$ cat config.mk
export PLATFORM = ihp-sg13g2
export DESIGN_NAME = ghash_ctrl
export DESIGN_NICKNAME = d
export VERILOG_FILES = /design/src/rtl/ghash_ctrl.sv
export SDC_FILE = /design/constraint.sdc
export NUM_CORES = 1
export LEC_CHECK = 0
export BUFFER_PORTS_ARGS = -buffer_cell sg13g2_buf_1
export CAP_MARGIN = 10
export CORE_ASPECT_RATIO = 1.1
export CORE_MARGIN = 22
export CORE_UTILIZATION = 55
export DETAILED_ROUTE_END_ITERATION = 16
export PLACE_DENSITY = 0.83
export SETUP_SLACK_MARGIN = 0.3
export SYNTH_ARGS = -nofsm -noshare
export SYNTH_HDL_FRONTEND = slang
export SYNTH_SLANG_ARGS = --single-unit
$ cat constraint.sdc
create_clock -name clk -period 1.31 [get_ports clk]
set_input_delay 0.262 -clock clk [delete_from_list [all_inputs] [get_ports clk]]
set_output_delay 0.262 -clock clk [all_outputs]
set_load 0.02 [all_outputs]
$ cat src/rtl/ghash_ctrl.sv
// ghash_ctrl: sequences GHASH blocks through an external GF(2^128) multiplier.
// Optional E(K,J0) tag masking (port iEkj0) is built when GHASH_TAG_MASK_EN is defined.
module ghash_ctrl #(
  parameter int unsigned MUL_LAT = 1
) (
  input  logic         clk,
  input  logic         iRstn,
  input  logic         iStart,
  input  logic [127:0] iHashkey,
  input  logic [127:0] iBlock,
  input  logic         iBlockValid,
  input  logic         iBlockLast,
  output logic         oBlockReady,
  output logic [127:0] oMulA,
  output logic [127:0] oMulB,
  input  logic [127:0] iMulResult,
  output logic [127:0] oTag,
  output logic         oTagValid,
`ifdef GHASH_TAG_MASK_EN
  input  logic [127:0] iEkj0,
`endif
  output logic         oBusy
);

  typedef enum logic [1:0] {
    S_IDLE     = 2'd0,
    S_WAIT_BLK = 2'd1,
    S_MUL      = 2'd2,
    S_DONE     = 2'd3
  } state_e;

  localparam logic [2:0] LAT_C = 3'(MUL_LAT);

  state_e       state_q, state_d;
  logic [127:0] y_q, y_d;
  logic [2:0]   cnt_q, cnt_d;
  logic         last_q, last_d;
  logic [127:0] mul_a_q, mul_a_d;
  logic [127:0] mul_b_q, mul_b_d;
  logic [127:0] tag_q, tag_d;
  logic         tag_valid_q, tag_valid_d;
  logic         ready_q, ready_d;
  logic         busy_q, busy_d;
  logic [127:0] tag_mask_s;

`ifdef GHASH_TAG_MASK_EN
  assign tag_mask_s = iEkj0;
`else
  assign tag_mask_s = 128'h0;
`endif

  // State register
  always_ff @(posedge clk) begin
    if (!iRstn) begin
      state_q <= S_IDLE;
    end else begin
      state_q <= state_d;
    end
  end

  // Next-state logic
  always_comb begin
    state_d = state_q;
    case (state_q)
      S_IDLE: begin
        if (iStart) state_d = S_WAIT_BLK;
        else        state_d = S_IDLE;
      end
      S_WAIT_BLK: begin
        if (iBlockValid) state_d = S_MUL;
        else             state_d = S_WAIT_BLK;
      end
      S_MUL: begin
        // The product is sampled on the edge that ends the last latency cycle.
        if (cnt_q == 3'd1) state_d = last_q ? S_DONE : S_WAIT_BLK;
        else               state_d = S_MUL;
      end
      S_DONE:  state_d = S_IDLE;
      default: state_d = S_IDLE;
    endcase
  end

  // Datapath and output next-values
  always_comb begin
    y_d         = y_q;
    cnt_d       = cnt_q;
    last_d      = last_q;
    mul_a_d     = mul_a_q;
    mul_b_d     = mul_b_q;
    tag_d       = tag_q;
    tag_valid_d = 1'b0;
    case (state_q)
      S_IDLE: begin
        if (iStart) begin
          mul_b_d = iHashkey;
          y_d     = 128'h0;
          last_d  = 1'b0;
        end else begin
          mul_b_d = mul_b_q;
        end
      end
      S_WAIT_BLK: begin
        if (iBlockValid) begin
          mul_a_d = y_q ^ iBlock;
          last_d  = iBlockLast;
          cnt_d   = LAT_C;
        end else begin
          mul_a_d = mul_a_q;
        end
      end
      S_MUL: begin
        cnt_d = cnt_q - 3'd1;
        if (cnt_q == 3'd1) y_d = iMulResult;
        else               y_d = y_q;
      end
      S_DONE: begin
        tag_d       = y_q ^ tag_mask_s;
        tag_valid_d = 1'b1;
      end
      default: begin
        tag_valid_d = 1'b0;
      end
    endcase
    ready_d = (state_d == S_WAIT_BLK);
    busy_d  = (state_d != S_IDLE);
  end

  // Datapath and output registers
  always_ff @(posedge clk) begin
    if (!iRstn) begin
      y_q         <= 128'h0;
      cnt_q       <= 3'd0;
      last_q      <= 1'b0;
      mul_a_q     <= 128'h0;
      mul_b_q     <= 128'h0;
      tag_q       <= 128'h0;
      tag_valid_q <= 1'b0;
      ready_q     <= 1'b0;
      busy_q      <= 1'b0;
    end else begin
      y_q         <= y_d;
      cnt_q       <= cnt_d;
      last_q      <= last_d;
      mul_a_q     <= mul_a_d;
      mul_b_q     <= mul_b_d;
      tag_q       <= tag_d;
      tag_valid_q <= tag_valid_d;
      ready_q     <= ready_d;
      busy_q      <= busy_d;
    end
  end

  assign oBlockReady = ready_q;
  assign oMulA       = mul_a_q;
  assign oMulB       = mul_b_q;
  assign oTag        = tag_q;
  assign oTagValid   = tag_valid_q;
  assign oBusy       = busy_q;

endmodule

---- Word level (Yosys, flattened, before mapping) ----
Index checks and enable logic that the tools add are counted.
cells by class
  add/subtract/negate cells ............... 1
  mux-type cells .......................... 14
  equality and inequality tests ........... 8
  bitwise gates (word level) .............. 1
  reduce and logical (&&, ||, !) cells .... 10
operators with widths
  kind                                                  count
  two-way mux 128 bit                                   2
  case mux 128 bit (2 select lines)                     1
  XOR 128 bit                                           1
  case mux 2 bit (4 select lines)                       1
  nonzero test 2 bit                                    4
  two-way mux 2 bit                                     3
  != test 2 bit (second input constant)                 3
  case mux 3 bit (2 select lines)                       1
  AND reduction 2 bit                                   3
  AND reduction 3 bit                                   2
  equality test 2 x 1 -> 1 bit (second input constant)  2
  equality test 2 bit (second input constant)           2
  two-way mux 1 bit                                     4
  equality test 3 x 1 -> 1 bit (second input constant)  1
  two-way mux 3 bit                                     1
  subtractor 3 x 1 -> 3 bit (second input constant)     1
  logical NOT 2 bit                                     1
  case mux 1 bit (2 select lines)                       1
word-level totals
  output and inout port bits .............. 387
  logic and storage cells ................. 44
  flip-flop bits (word level) ............. 521

---- Logic depth before layout (Yosys ltp) ----
Gate-level depths: netlist of the first run.
  word-level depth ........................ 4
  gate-level depth with buffers ........... 8

---- Least setup slack after synthesis of the first run ----
OpenSTA, ideal clock, no wires.
  kind .................................... register to register
  from .................................... register state_q[0]
  to ...................................... register mul_b_q[37] (netlist: oMulB[37])
  buffers on the path ..................... 5
  setup time .............................. 126 ps
  cell stages (with the launch flop) ...... 9
  arrival ................................. 817 ps
  path slack .............................. 367 ps
  period minus slack after synthesis ...... 943 ps
  cells stage by stage .................... dfrbpq_1 buf_8 buf_16 or2_1 buf_4 buf_8 buf_8 o21ai_1 a21oi_1
between the ends
  cells in the longest elaborated chain, start to end .. 2
ends and longest elaborated chain
  item                           RTL line  source
  start, declared                34        state_e state_q, state_d;
  start signal, assigned         57        state_q <= state_d;
  logical NOT 2 bit              92        case (state_q)
  AND reduction 2 bit (no line)  -
  end signal, assigned           145       mul_b_q <= mul_b_d;
  end, declared                  39        logic [127:0] mul_b_q, mul_b_d;
Every way passes these cells.
A chain may end at the register's enable or synchronous reset.

---- Final worst setup path of the first run ----
  from .................................... register state_q[1]
  to ...................................... register mul_a_q[125] (netlist: oMulA[125])
between the ends
  cells in the longest elaborated chain, start to end .. 2
ends and longest elaborated chain
  item                           RTL line  source
  equality test 2 x 1 -> 1 bit   92
  AND reduction 2 bit (no line)  -
  end signal, assigned           144       mul_a_q <= mul_a_d;
  end, declared                  38        logic [127:0] mul_a_q, mul_a_d;
Every way passes these cells.

==> flow_summary.rst, run 1 <==
.. list-table::
   :header-rows: 1

   * - Metric
     - Value
   * - Power per cell area
     - 603 nW/um^2
   * - Global router's overall resource usage
     - 16.3%
   * - Clk slew on worst S/H paths
     - 30 ps
   * - Average wire per standard cell
     - 44.3 um
   * - Detailed-route wire length
     - 209000 um
   * - # setup viols final
     - 2
   * - Largest area contributor in the synthesized netlist
     - sg13g2_dfrbpq_1
   * - Required @ worst endpoint
     - 1440 ps
   * - Number of search-and-repair iterations in the first detailed-routing pass
     - 7
   * - FILL cells
     - 2607
   * - Total area of sequential cells
     - 25600 um^2
   * - Synth area leaders
     - sg13g2_dfrbpq_1 50%, sg13g2_nand3_1 6.8%, sg13g2_a21oi_1 4.6%
   * - Pin count of the biggest net entering global routing
     - 17
   * - Warning count from the yosys run
     - 1
   * - Max-fanout violation count
     - 1
   * - Setup repair after global routing missed its margin
     - true
   * - Final weighted congestion in routability-driven placement
     - 0.673
   * - Leakage power of the design
     - 1.97 uW
   * - Placement row count
     - 84
   * - Number of DRC markers in iteration 0
     - 4410
   * - Post-route minimum period
     - 1360 ps
   * - CP Capture Type
     - flop
   * - Number of DRC violations after detailed routing
     - 0
   * - Overall die height
     - 365 um
   * - Insertion delay of the later-clocked pin in the worst-skew pair
     - 340 ps
   * - Share of Yosys cell area claimed by the top area cell type
     - 49.7%
   * - Total CTS buffers
     - 83
   * - Setup Skew
     - 13.6 ps
   * - Share of post-route cells with drive strength above 1
     - 20.9%
   * - Post-route core utilization
     - 80.9%
   * - Maximum clock insertion buffer count
     - 3
   * - Number of unique standard cell types used by synthesis
     - 24
   * - Port bufs
     - 775
   * - Crit-path cells
     - buf_8, nand3b_1, buf_4, buf_16, buf_16, buf_16, buf_16, nor2b_1, nor3_1
   * - Flops & latches, synth
     - 521
   * - Top achievable clock speed
     - 734 MHz
   * - Number of levels the H-tree was split into
     - 4
   * - CTS tree
     - built
   * - Antenna Violating Nets Remaining
     - 0
   * - Wire length of the first global-routing pass
     - 227000 um
   * - Crit-path max FO
     - 8
   * - Least-Margin Pin Slew
     - 294 ps
   * - Detailed placer's ending HPWL
     - 116000 um
   * - Crit path largest cell delay
     - 240 ps
   * - Area of the multi-input gates
     - 21200 um^2
   * - Kind of start point of the critical path
     - flop
   * - Standard cell core area
     - 92500 um^2
   * - Via count of the first global-routing pass
     - 28.3k
   * - CTS Root Buffer Type
     - sg13g2_buf_16
   * - Violations in the final reports
     - fanout limit, setup timing
   * - Average footprint of a synthesized cell
     - 16.8 um^2
   * - Tap cells
     - 0
   * - Antenna violations before repair
     - 0
   * - Status
     - finished, violations left
   * - Starting density of the core
     - 55.6%
   * - Net count, final
     - 5100
   * - Vias per std cell
     - 7.29
   * - Part of the cycle the worst path needs
     - 104%
   * - Cell type of the slowest stage on the worst timing path
     - sg13g2_nor3_1
   * - Rel. slew slack
     - 88.3%
   * - Count of final hold-check violations
     - 0
   * - Worst Setup Path Type
     - flop to flop
   * - Area growth from synthesis to layout
     - 45.5%
   * - Largest voltage drop on the vdd net
     - 14.9 mV
   * - I/O pin total
     - 776
   * - Total congestion overflow after global routing
     - 0
   * - Critical Path AT
     - 1490 ps
   * - Antenna cell count
     - 0
   * - Cell area after technology mapping
     - 51400 um^2
   * - Area of the die
     - 122000 um^2
   * - Proportion of synthesized chip area in sequential cells
     - 49.7%
   * - Final critical-path setup slack
     - -53.0 ps
   * - Vias post-DR
     - 34.4k
   * - Max-slew violation count
     - 0
   * - # hold bufs at CTS
     - 0
   * - Post-Synthesis Cells
     - 3068
   * - Overall die width
     - 335 um
   * - Power Total
     - 45100 uW
   * - Critical path's most frequent cell
     - sg13g2_buf_16
   * - # Max-Cap Violations
     - 0
   * - Hold Crit Class
     - input pin to flop
   * - Number of sinks on the clock net
     - 521
   * - Final-layout worst hold slack
     - 106 ps
## placed cells by master, fill, tap and decap left out, types with 131 or more instances in the layout
cell             Yosys  routed
sg13g2_buf_16        5     217
sg13g2_nand3b_1    131     131
sg13g2_buf_1       217     920
sg13g2_dfrbpq_1    521     503
sg13g2_inv_1       131     132
sg13g2_nand2_1     262     238
sg13g2_nand3_1     384     384
sg13g2_buf_8        98     174
sg13g2_o21ai_1     135     135
sg13g2_a21oi_1     260     222
sg13g2_tiehi         1     521
sg13g2_buf_2       106     219
## per-layer routing
| layer | routed length [um] | vias up | GRT usage (%) | part of all wire [%] |
|---|---|---|---|---|
| Metal1 | - | 13757 | - | - |
| Metal2 | 90300 | 16342 | 38.8 | 43 |
| Metal3 | 82100 | 4076 | 26.4 | 39 |
| Metal4 | 34000 | 272 | 0.892 | 16 |
| Metal5 | 3020 | - | 0.238 | 1.4 |
## power by group
group	internal [uW]	switching (uW)	total (uW)
Combinational	2710	3270	5980
Sequential	22300	307	22600
Clock	10900	5690	16600
## cells by family after synthesis
kind of cell	count (synthesis)	share of synthesized area, %
compound gates	524	10.6
other cells	1	0.0141
flops	521	49.7
simple gates	1304	23.9
xor+xnor	129	3.64
buf+inv	589	12.1
## synth_stat cells
| library cell | n |
|---|---|
| sg13g2_a21oi_1 | 260 |
| sg13g2_a221oi_1 | 129 |
| sg13g2_and3_1 | 1 |
| sg13g2_buf_1 | 217 |
| sg13g2_buf_16 | 5 |
| sg13g2_buf_2 | 106 |
| sg13g2_buf_4 | 30 |
| sg13g2_buf_8 | 98 |
| sg13g2_dfrbpq_1 | 521 |
| sg13g2_inv_1 | 131 |
| sg13g2_inv_2 | 2 |
| sg13g2_nand2_1 | 262 |
| sg13g2_nand2b_1 | 2 |
| sg13g2_nand3_1 | 384 |
| sg13g2_nand3b_1 | 131 |
| sg13g2_nor2_1 | 130 |
| sg13g2_nor2b_1 | 132 |
| sg13g2_nor3_1 | 128 |
| sg13g2_o21ai_1 | 135 |
| sg13g2_or2_1 | 3 |
| sg13g2_or3_1 | 2 |
| sg13g2_or4_1 | 129 |
| sg13g2_tiehi | 1 |
| sg13g2_xor2_1 | 129 |
## flip-flops by register name, summed over array words and instances, names as in the netlist
register     cells
y_q            128
oMulA          128
cnt_q            3
oBusy            1
oTag           128
oTagValid        1
state_q          2
oMulB          128
oBlockReady      1
last_q           1
## path summary, 6_finish.rpt
path / from / end / slack, ps / depth (start not counted)
worst max register to register: state_q[1] / oMulA[125] / -50 / 9
worst min-delay path: iHashkey[104] / oMulB[104] / 110 / 3
worst min register to register: oTag[18] / oTag[18] / 300 / 2
worst max-delay path: state_q[1] / oMulA[125] / -50 / 9
## per-stage QoR
stage / instances / instance area, um^2 / TNS, ps / worst slack, ps
2_1_floorplan: 3588 / 55200 / 0 / 367
3_3_place_gp: 4504 / 61200 / 0 / 29.0
3_5_place_dp: 4514 / 61300 / -5140 / -147
4_1_cts: 4642 / 68100 / 0 / 142
5_1_grt: 4725 / 74800 / -256 / -145
6_report: 4725 / 74800 / -57.3 / -53.0
## critical path: cells and delay by family (launching register included)
family,cells,cell delay [ps]
DFF,1,180
buffers and inverters,6,540
and+or+nand+nor,3,430
## layout make-up
type	instances	share of cell area, %
Multi-Input combinational cell	1957	28.4
Timing Repair Buffer	1494	25.5
Clock inverter	1	0.00728
Tie cell	521	5.05
Sequential cell	521	34.2
Inverter	133	0.978
Clock buffer	98	5.94
## repair_timing
item | CTS | global route
setup buffers | 29 | 83
endpoints found under the setup margin | 535 | 640
gates cloned | 0 | 0
gates resized for setup | 277 | 829
pin swaps | 65 | 296
Note: power is estimated with default switching activity, not from simulation.
==> run 2, diff against run 1 <==
- CTS_BUF_LIST: unset -> sg13g2_buf_8 sg13g2_buf_16
- MAX_ROUTING_LAYER: unset -> Metal4
==> run 2 against run 1 <==
Net effect:
- the flow finishes with violations (fanout limit)
- global-route usage is 6.2 points higher
- design area hardly changed
- maximum frequency is 5.1% higher
- non-clock buffer count is 6 lower
- combinational power hardly changed
- sequential power hardly changed
==> flow_summary.rst, run 2 (same netlist as run 1, synthesis figures left out) <==
.. list-table::
   :header-rows: 1

   * - Metric
     - Value
   * - Setup repair after global routing missed its margin
     - true
   * - # setup viols final
     - 0 (-2)
   * - Rel. slew slack
     - 89.0% (+0.73 points)
   * - Largest voltage drop on the vdd net
     - 12.1 mV (-19%)
   * - Insertion delay of the later-clocked pin in the worst-skew pair
     - 340 ps (about the same)
   * - Capture endpoint of the worst hold path
     - oMulB[27]
   * - Final weighted congestion in routability-driven placement
     - 0.854 (+27%)
   * - Minimum setup slack among reg-to-reg paths
     - 10 ps (+70 ps)
   * - Setup TNS
     - 0 ps (+57.3 ps)
   * - Number of levels the H-tree was split into
     - 4 (unchanged)
   * - Tap cells
     - 0 (unchanged)
   * - Overall die width
     - 335 um (unchanged)
   * - Area of the die
     - 122000 um^2 (unchanged)
   * - Critical Path AT
     - 1480 ps (about the same)
   * - Global router's overall resource usage
     - 22.5% (+6.2 points)
   * - Detailed placer's ending HPWL
     - 116000 um (unchanged)
   * - # Max-Cap Violations
     - 0 (unchanged)
   * - Crit-path max FO
     - 7 (-1)
   * - Antenna cell count
     - 0 (unchanged)
   * - Worst Setup Path Type
     - flop to flop
   * - Max-slew violation count
     - 0 (unchanged)
   * - Via count of the first global-routing pass
     - 28.6k (+0.90%)
   * - Status
     - finished, violations left
   * - Clk slew on worst S/H paths
     - 30 ps (about the same)
   * - CTS tree
     - built
   * - Violations in the final reports
     - fanout limit
   * - Standard cell core area
     - 92500 um^2 (unchanged)
   * - CTS Root Buffer Type
     - sg13g2_buf_16
   * - Post-route minimum period
     - 1300 ps (-66.0 ps)
   * - Vias post-DR
     - 34.6k (+0.32%)
   * - Starting density of the core
     - 55.6% (unchanged)
   * - Setup Skew
     - 12.4 ps (-1.15 ps)
   * - I/O pin total
     - 776 (unchanged)
   * - Wire length of the first global-routing pass
     - 229000 um (+0.91%)
   * - Uppermost layer routed
     - Metal4
   * - Pin count of the biggest net entering global routing
     - 17 (unchanged)
   * - Critical register-to-register path startpoint
     - state_q[0]
   * - Area growth from synthesis to layout
     - 45.6% (about the same)
   * - Total length of routed Metal3 wires
     - 85600 um (+4.3%)
   * - Inst Count DP
     - 4514 (unchanged)
   * - Non-filler instance count after layout
     - 4719 (-0.13%)
   * - Leading cell type in the layout, fill and taps excluded
     - sg13g2_buf_1
   * - Maximum clock insertion buffer count
     - 3 (unchanged)
   * - Part of the cycle the worst path needs
     - 99.0% (-5.0 points)
   * - Instance area at placement
     - 61300 um^2 (unchanged)
   * - Leakage power of the design
     - 1.97 uW (about the same)
   * - Number of search-and-repair iterations in the first detailed-routing pass
     - 6 (-1)
   * - Antenna Violating Nets Remaining
     - 0 (unchanged)
   * - Number of DRC violations after detailed routing
     - 0 (unchanged)
   * - Required @ worst endpoint
     - 1490 ps (+50 ps)
   * - Port bufs
     - 775 (unchanged)
   * - Wl on Metal2
     - 90600 um (+0.30%)
   * - Highest-count cells in the layout ignoring fill and taps
     - 914 x sg13g2_buf_1, 521 x sg13g2_tiehi, 501 x sg13g2_dfrbpq_1
   * - Count of final hold-check violations
     - 0 (unchanged)
   * - Hold Crit Class
     - input pin to flop
   * - Detailed-route wire length
     - 207000 um (-1.0%)
   * - Top achievable clock speed
     - 771 MHz (+5.1%)
   * - CP Capture Type
     - flop
   * - Kind of start point of the critical path
     - flop
   * - Net count, final
     - 5094 (-0.12%)
   * - Total CTS buffers
     - 83 (unchanged)
   * - Min-Delay Path Depth
     - 3 (unchanged)
   * - Share of post-route cells with drive strength above 1
     - 21.5% (+0.58 points)
   * - Non-Filler Cell Area, Final
     - 74800 um^2 (about the same)
   * - Total congestion overflow after global routing
     - 0 (unchanged)
   * - Power per cell area
     - 603 nW/um^2 (about the same)
   * - Least-Margin Pin Slew
     - 275 ps (-18.3 ps)
   * - FILL cells
     - 2623 (+0.61%)
   * - Final-layout worst hold slack
     - 105 ps (-0.774 ps)
   * - Reg2reg path depth
     - 9 (unchanged)
   * - Number of sinks on the clock net
     - 521 (unchanged)
   * - Max-fanout violation count
     - 1 (unchanged)
   * - Number of DRC markers in iteration 0
     - 4617 (+4.7%)
   * - R2r endpoint
     - oMulB[11]
   * - Startpoint of the most critical hold path
     - iHashkey[27]
   * - Antenna violations before repair
     - 0 (unchanged)
   * - Placement row count
     - 84 (unchanged)
   * - Overall die height
     - 365 um (unchanged)
   * - Detailed-routed wire length on Metal4
     - 31100 um (-8.5%)
   * - Post-route core utilization
     - 80.9% (about the same)
   * - Vias per std cell
     - 7.32 (+0.45%)
   * - Average wire per standard cell
     - 43.9 um (-0.90%)
==> run 2: changes by cell type in the layout (fill, tap and decap cells not counted), moves of 2 or more <==
cell	previous run	this run
sg13g2_dfrbpq_1	503	501
sg13g2_buf_1	920	914
sg13g2_buf_4	62	50
sg13g2_dfrbpq_2	18	20
sg13g2_a21oi_2	38	50
sg13g2_nand2_2	24	38
sg13g2_buf_2	219	230
sg13g2_a21oi_1	222	210
sg13g2_nand2_1	238	224
==> run 2: worst max-delay path: stages (launching register included) <==
cell	delay, ps
sg13g2_dfrbpq_2	190
sg13g2_buf_8	80
sg13g2_buf_8	70
sg13g2_or2_1	130
sg13g2_buf_8	110
sg13g2_buf_1	90
sg13g2_buf_4	100
sg13g2_buf_8	90
sg13g2_o21ai_1	140
sg13g2_a21oi_1	150
==> run 2: repair_timing <==
| action | in CTS | in global routing |
|---|---|---|
| gates resized for setup | 277 | 849 |
| hold buffers | 0 | 0 |
| pin swaps | 65 | 309 |
| setup buffers | 29 | 77 |
| endpoints found under the hold margin | 0 | 0 |
| endpoints found under the setup margin | 535 | 640 |
==> run 2: per-layer routing <==
layer	up-vias	global-route usage, %
Metal2	16614	39.1
Metal3	4188	26.7
Metal1	13756	-
Metal5	-	-
Metal4	0	0.603
==> run 2: per-stage QoR <==
step           setup slack (ps)  total power, uW
6_report                   13.0            45100
5_1_grt                   -65.0            45700
4_1_cts                     142            42700
3_5_place_dp               -147            26300
3_3_place_gp               29.0            26200
2_1_floorplan               367            25000
==> run 2: final cells by class <==
| cell class | instances | area (um^2) | share of cell area [%] |
|---|---|---|---|
| clock buffers | 98 | 4450 | 5.94 |
| repair buffers | 1488 | 19000 | 25.4 |
| flip-flops and latches | 521 | 25600 | 34.2 |
| tie cells | 521 | 3780 | 5.05 |
| inverters | 133 | 731 | 0.977 |
| multi-input cells | 1957 | 21300 | 28.5 |
| clock inverters | 1 | 5.44 | 0.00727 |
==> run 2: power by group <==
| group | total (uW) | switching (uW) | internal (uW) |
|---|---|---|---|
| logic | 5970 | 3270 | 2690 |
| registers | 22600 | 310 | 22300 |
| clock network | 16600 | 5750 | 10900 |
| total | 45100 | 9330 | 35800 |
==> run 2: how the worst max path moves through the flow <==
stage                 from    endpoint  slack (ps)  cells after the start
2_1_floorplan   state_q[0]   oMulB[37]         370                      8
3_3_place_gp   iBlockValid  oMulA[127]          30                      8
3_5_place_dp    state_q[0]     y_q[32]        -150                      9
4_1_cts         state_q[0]     y_q[20]         140                      8
5_1_grt         state_q[0]    oTag[91]         -70                     10
6_report        state_q[0]   oMulB[11]          10                      9
==> run 3, diff against run 2 <==
- CAP_MARGIN: 10 -> 25
- clock period: 1.31 -> 1.29 ns (I/O delays scaled with it)
==> run 3 against run 2 <==
Net effect:
- the run still ends with fanout limit unresolved
- critical path type unchanged
- via count fell by 9.0%
- clock power barely moved
- critical endpoint is now oTag[54]
- largest cell class unchanged
- largest power group unchanged
- flip-flop and latch count did not move
==> flow_summary.rst, run 3 (same netlist as run 1, synthesis figures left out) <==
.. list-table::
   :header-rows: 1

   * - Metric
     - Value
   * - Status
     - finished, violations left
   * - Violations in the final reports
     - fanout limit
   * - Least-Margin Pin Slew
     - 280 ps (+5.01 ps)
   * - Reg2reg path depth
     - 7 (-2)
   * - Clk slew on worst S/H paths
     - 30 ps (about the same)
   * - CTS Root Buffer Type
     - sg13g2_buf_16
   * - Detailed-route wire length
     - 182000 um (-12%)
   * - Starting density of the core
     - 55.6% (unchanged)
   * - Final critical-path setup slack
     - 8.52 ps (-4.53 ps)
   * - Maximum clock insertion buffer count
     - 3 (unchanged)
   * - Insertion delay of the later-clocked pin in the worst-skew pair
     - 340 ps (about the same)
   * - Power Total
     - 44600 uW (-1.3%)
   * - Min-Delay Path Depth
     - 3 (unchanged)
   * - Minimum setup slack after placement
     - -111 ps (+35.7 ps)
   * - Number of search-and-repair iterations in the first detailed-routing pass
     - 5 (-1)
   * - Required @ worst endpoint
     - 1430 ps (-60 ps)
   * - Critical register-to-register path startpoint
     - state_q[1]
   * - Tap cells
     - 0 (unchanged)
   * - Rel. slew slack
     - 88.8% (-0.20 points)
   * - Overall die width
     - 335 um (unchanged)
   * - Pin count of the biggest net entering global routing
     - 17 (unchanged)
   * - # setup viols final
     - 0 (unchanged)
   * - Setup TNS
     - 0 ps (unchanged)
   * - Leading cell type in the layout, fill and taps excluded
     - sg13g2_buf_1
   * - Setup repair after global routing missed its margin
     - true
   * - CTS tree
     - built
   * - # hold bufs at CTS
     - 0 (unchanged)
   * - Uppermost layer routed
     - Metal4
   * - Antenna violations before repair
     - 0 (unchanged)
   * - Worst Setup Path Type
     - flop to flop
   * - Share of post-route cells with drive strength above 1
     - 16.7% (-4.8 points)
   * - # Max-Cap Violations
     - 0 (unchanged)
   * - Wire length of the first global-routing pass
     - 232000 um (+1.4%)
   * - Placement row count
     - 84 (unchanged)
   * - Post-route minimum period
     - 1280 ps (-15.5 ps)
   * - Crit-path max FO
     - 8 (+1)
   * - Highest-count cells in the layout ignoring fill and taps
     - 1009 x sg13g2_buf_1, 521 x sg13g2_tiehi, 518 x sg13g2_dfrbpq_1
   * - Leakage power of the design
     - 2.02 uW (+2.6%)
   * - Area growth from synthesis to layout
     - 39.6%
   * - Overall die height
     - 365 um (unchanged)
   * - Critical Path AT
     - 1430 ps (-50 ps)
   * - Top achievable clock speed
     - 780 MHz (+1.2%)
   * - I/O pin total
     - 776 (unchanged)
   * - Minimum setup slack among reg-to-reg paths
     - 9 ps (about the same)
   * - Number of levels the H-tree was split into
     - 4 (unchanged)
   * - Standard cell core area
     - 92500 um^2 (unchanged)
   * - R2r endpoint
     - oTag[54]
   * - CP Capture Type
     - flop
   * - Number of DRC violations after detailed routing
     - 0 (unchanged)
   * - Port bufs
     - 775 (unchanged)
   * - Worst setup path startpoint
     - state_q[1]
   * - Detailed placer's ending HPWL
     - 115000 um (-0.93%)
   * - Wl on Metal2
     - 82400 um (-9.0%)
   * - Count of final hold-check violations
     - 0 (unchanged)
   * - Total congestion overflow after global routing
     - 0 (unchanged)
   * - Largest voltage drop on the vdd net
     - 13.9 mV (+15%)
   * - Kind of start point of the critical path
     - flop
   * - Max-slew violation count
     - 0 (unchanged)
   * - Global router's overall resource usage
     - 22.9% (+0.40 points)
   * - Vias per std cell
     - 6.76 (-7.8%)
   * - Antenna Violating Nets Remaining
     - 0 (unchanged)
   * - Setup Skew
     - 11.5 ps (-0.953 ps)
   * - Number of sinks on the clock net
     - 521 (unchanged)
   * - Hold Crit Class
     - input pin to flop
   * - Power per cell area
     - 621 nW/um^2 (+2.9%)
   * - Total length of routed Metal3 wires
     - 80100 um (-6.4%)
   * - Via count of the first global-routing pass
     - 28.7k (+0.23%)
   * - Detailed-routed wire length on Metal4
     - 19500 um (-37%)
   * - Max-fanout violation count
     - 1 (unchanged)
   * - Final weighted congestion in routability-driven placement
     - 0.847 (-0.78%)
   * - Number of DRC markers in iteration 0
     - 3270 (-29%)
   * - Vias post-DR
     - 31.5k (-9.0%)
   * - Part of the cycle the worst path needs
     - 99.3% (+0.34 points)
   * - Antenna cell count
     - 0 (unchanged)
   * - Area of the die
     - 122000 um^2 (unchanged)
   * - Average wire per standard cell
     - 39.1 um (-11%)
   * - Capture endpoint of the worst hold path
     - oMulB[92]
   * - Startpoint of the most critical hold path
     - iHashkey[92]
   * - Total CTS buffers
     - 83 (unchanged)
   * - FILL cells
     - 3123 (+19%)
   * - Net count, final
     - 5031 (-1.2%)
==> run 3: changes by cell type in the layout (fill, tap and decap cells not counted), sizes merged <==
cell and delta:
buf -63
==> run 3: worst max path at each step <==
| stage | to | slack, ps |
|---|---|---|
| after CTS | y_q[125] | 130 |
| after floorplan | oMulB[37] | 350 |
| after global placement | oTag[30] | -2 |
| after global routing | oTag[54] | -30 |
| after detailed placement | oMulB[95] | -110 |
| final | oTag[54] | 9 |
==> run 3: critical path, stage by stage, from the launching register on <==
cell and delay [ps]:
sg13g2_dfrbpq_2 190, sg13g2_buf_8 90, sg13g2_buf_1 80, sg13g2_buf_4 130, sg13g2_buf_8 100, sg13g2_buf_2 120, sg13g2_nand3_1 120, sg13g2_a21oi_1 260
==> run 3: cell type report <==
| type | count | area, um^2 | share of cell area [%] |
|---|---|---|---|
| tie cells | 521 | 3780 | 5.27 |
| flip-flops and latches | 521 | 25500 | 35.6 |
| clock inverters | 1 | 5.44 | 0.00759 |
| repair buffers | 1425 | 16300 | 22.8 |
| inverters | 133 | 731 | 1.02 |
| clock buffers | 98 | 4450 | 6.20 |
| multi-input cells | 1957 | 20900 | 29.2 |
==> run 3: report_power, final <==
part	total (uW)	switching [uW]	internal, uW
registers	22900	281	22600
logic	5040	2960	2080
clock network	16600	5610	11000
total	44600	8860	35700
==> run 3: repair_timing <==
item | in CTS | in global routing
pin swaps | 150 | 87
endpoints found under the hold margin | 0 | 0
setup buffers | 47 | 7
endpoints found under the setup margin | 594 | 792
gates resized for setup | 481 | 284
==> run 3: routing by layer <==
metal / up-vias / track usage (%)
Metal3: 2676 / 27.1
Metal1: 13613 / -
Metal5: - / -
Metal2: 15163 / 39.6
Metal4: 0 / 0.860
==> run 3: stage by stage <==
stage	util, %	instance area, um^2	std cells	hold slack, ps
finish	77.6	71800	4656	95.3
CTS	75.5	69800	4649	34.8
detailed placement	66.2	61200	4503	285
global route	77.6	71800	4656	26.5
global placement	66.1	61200	4499	281
floorplan	-	55200	3588	288
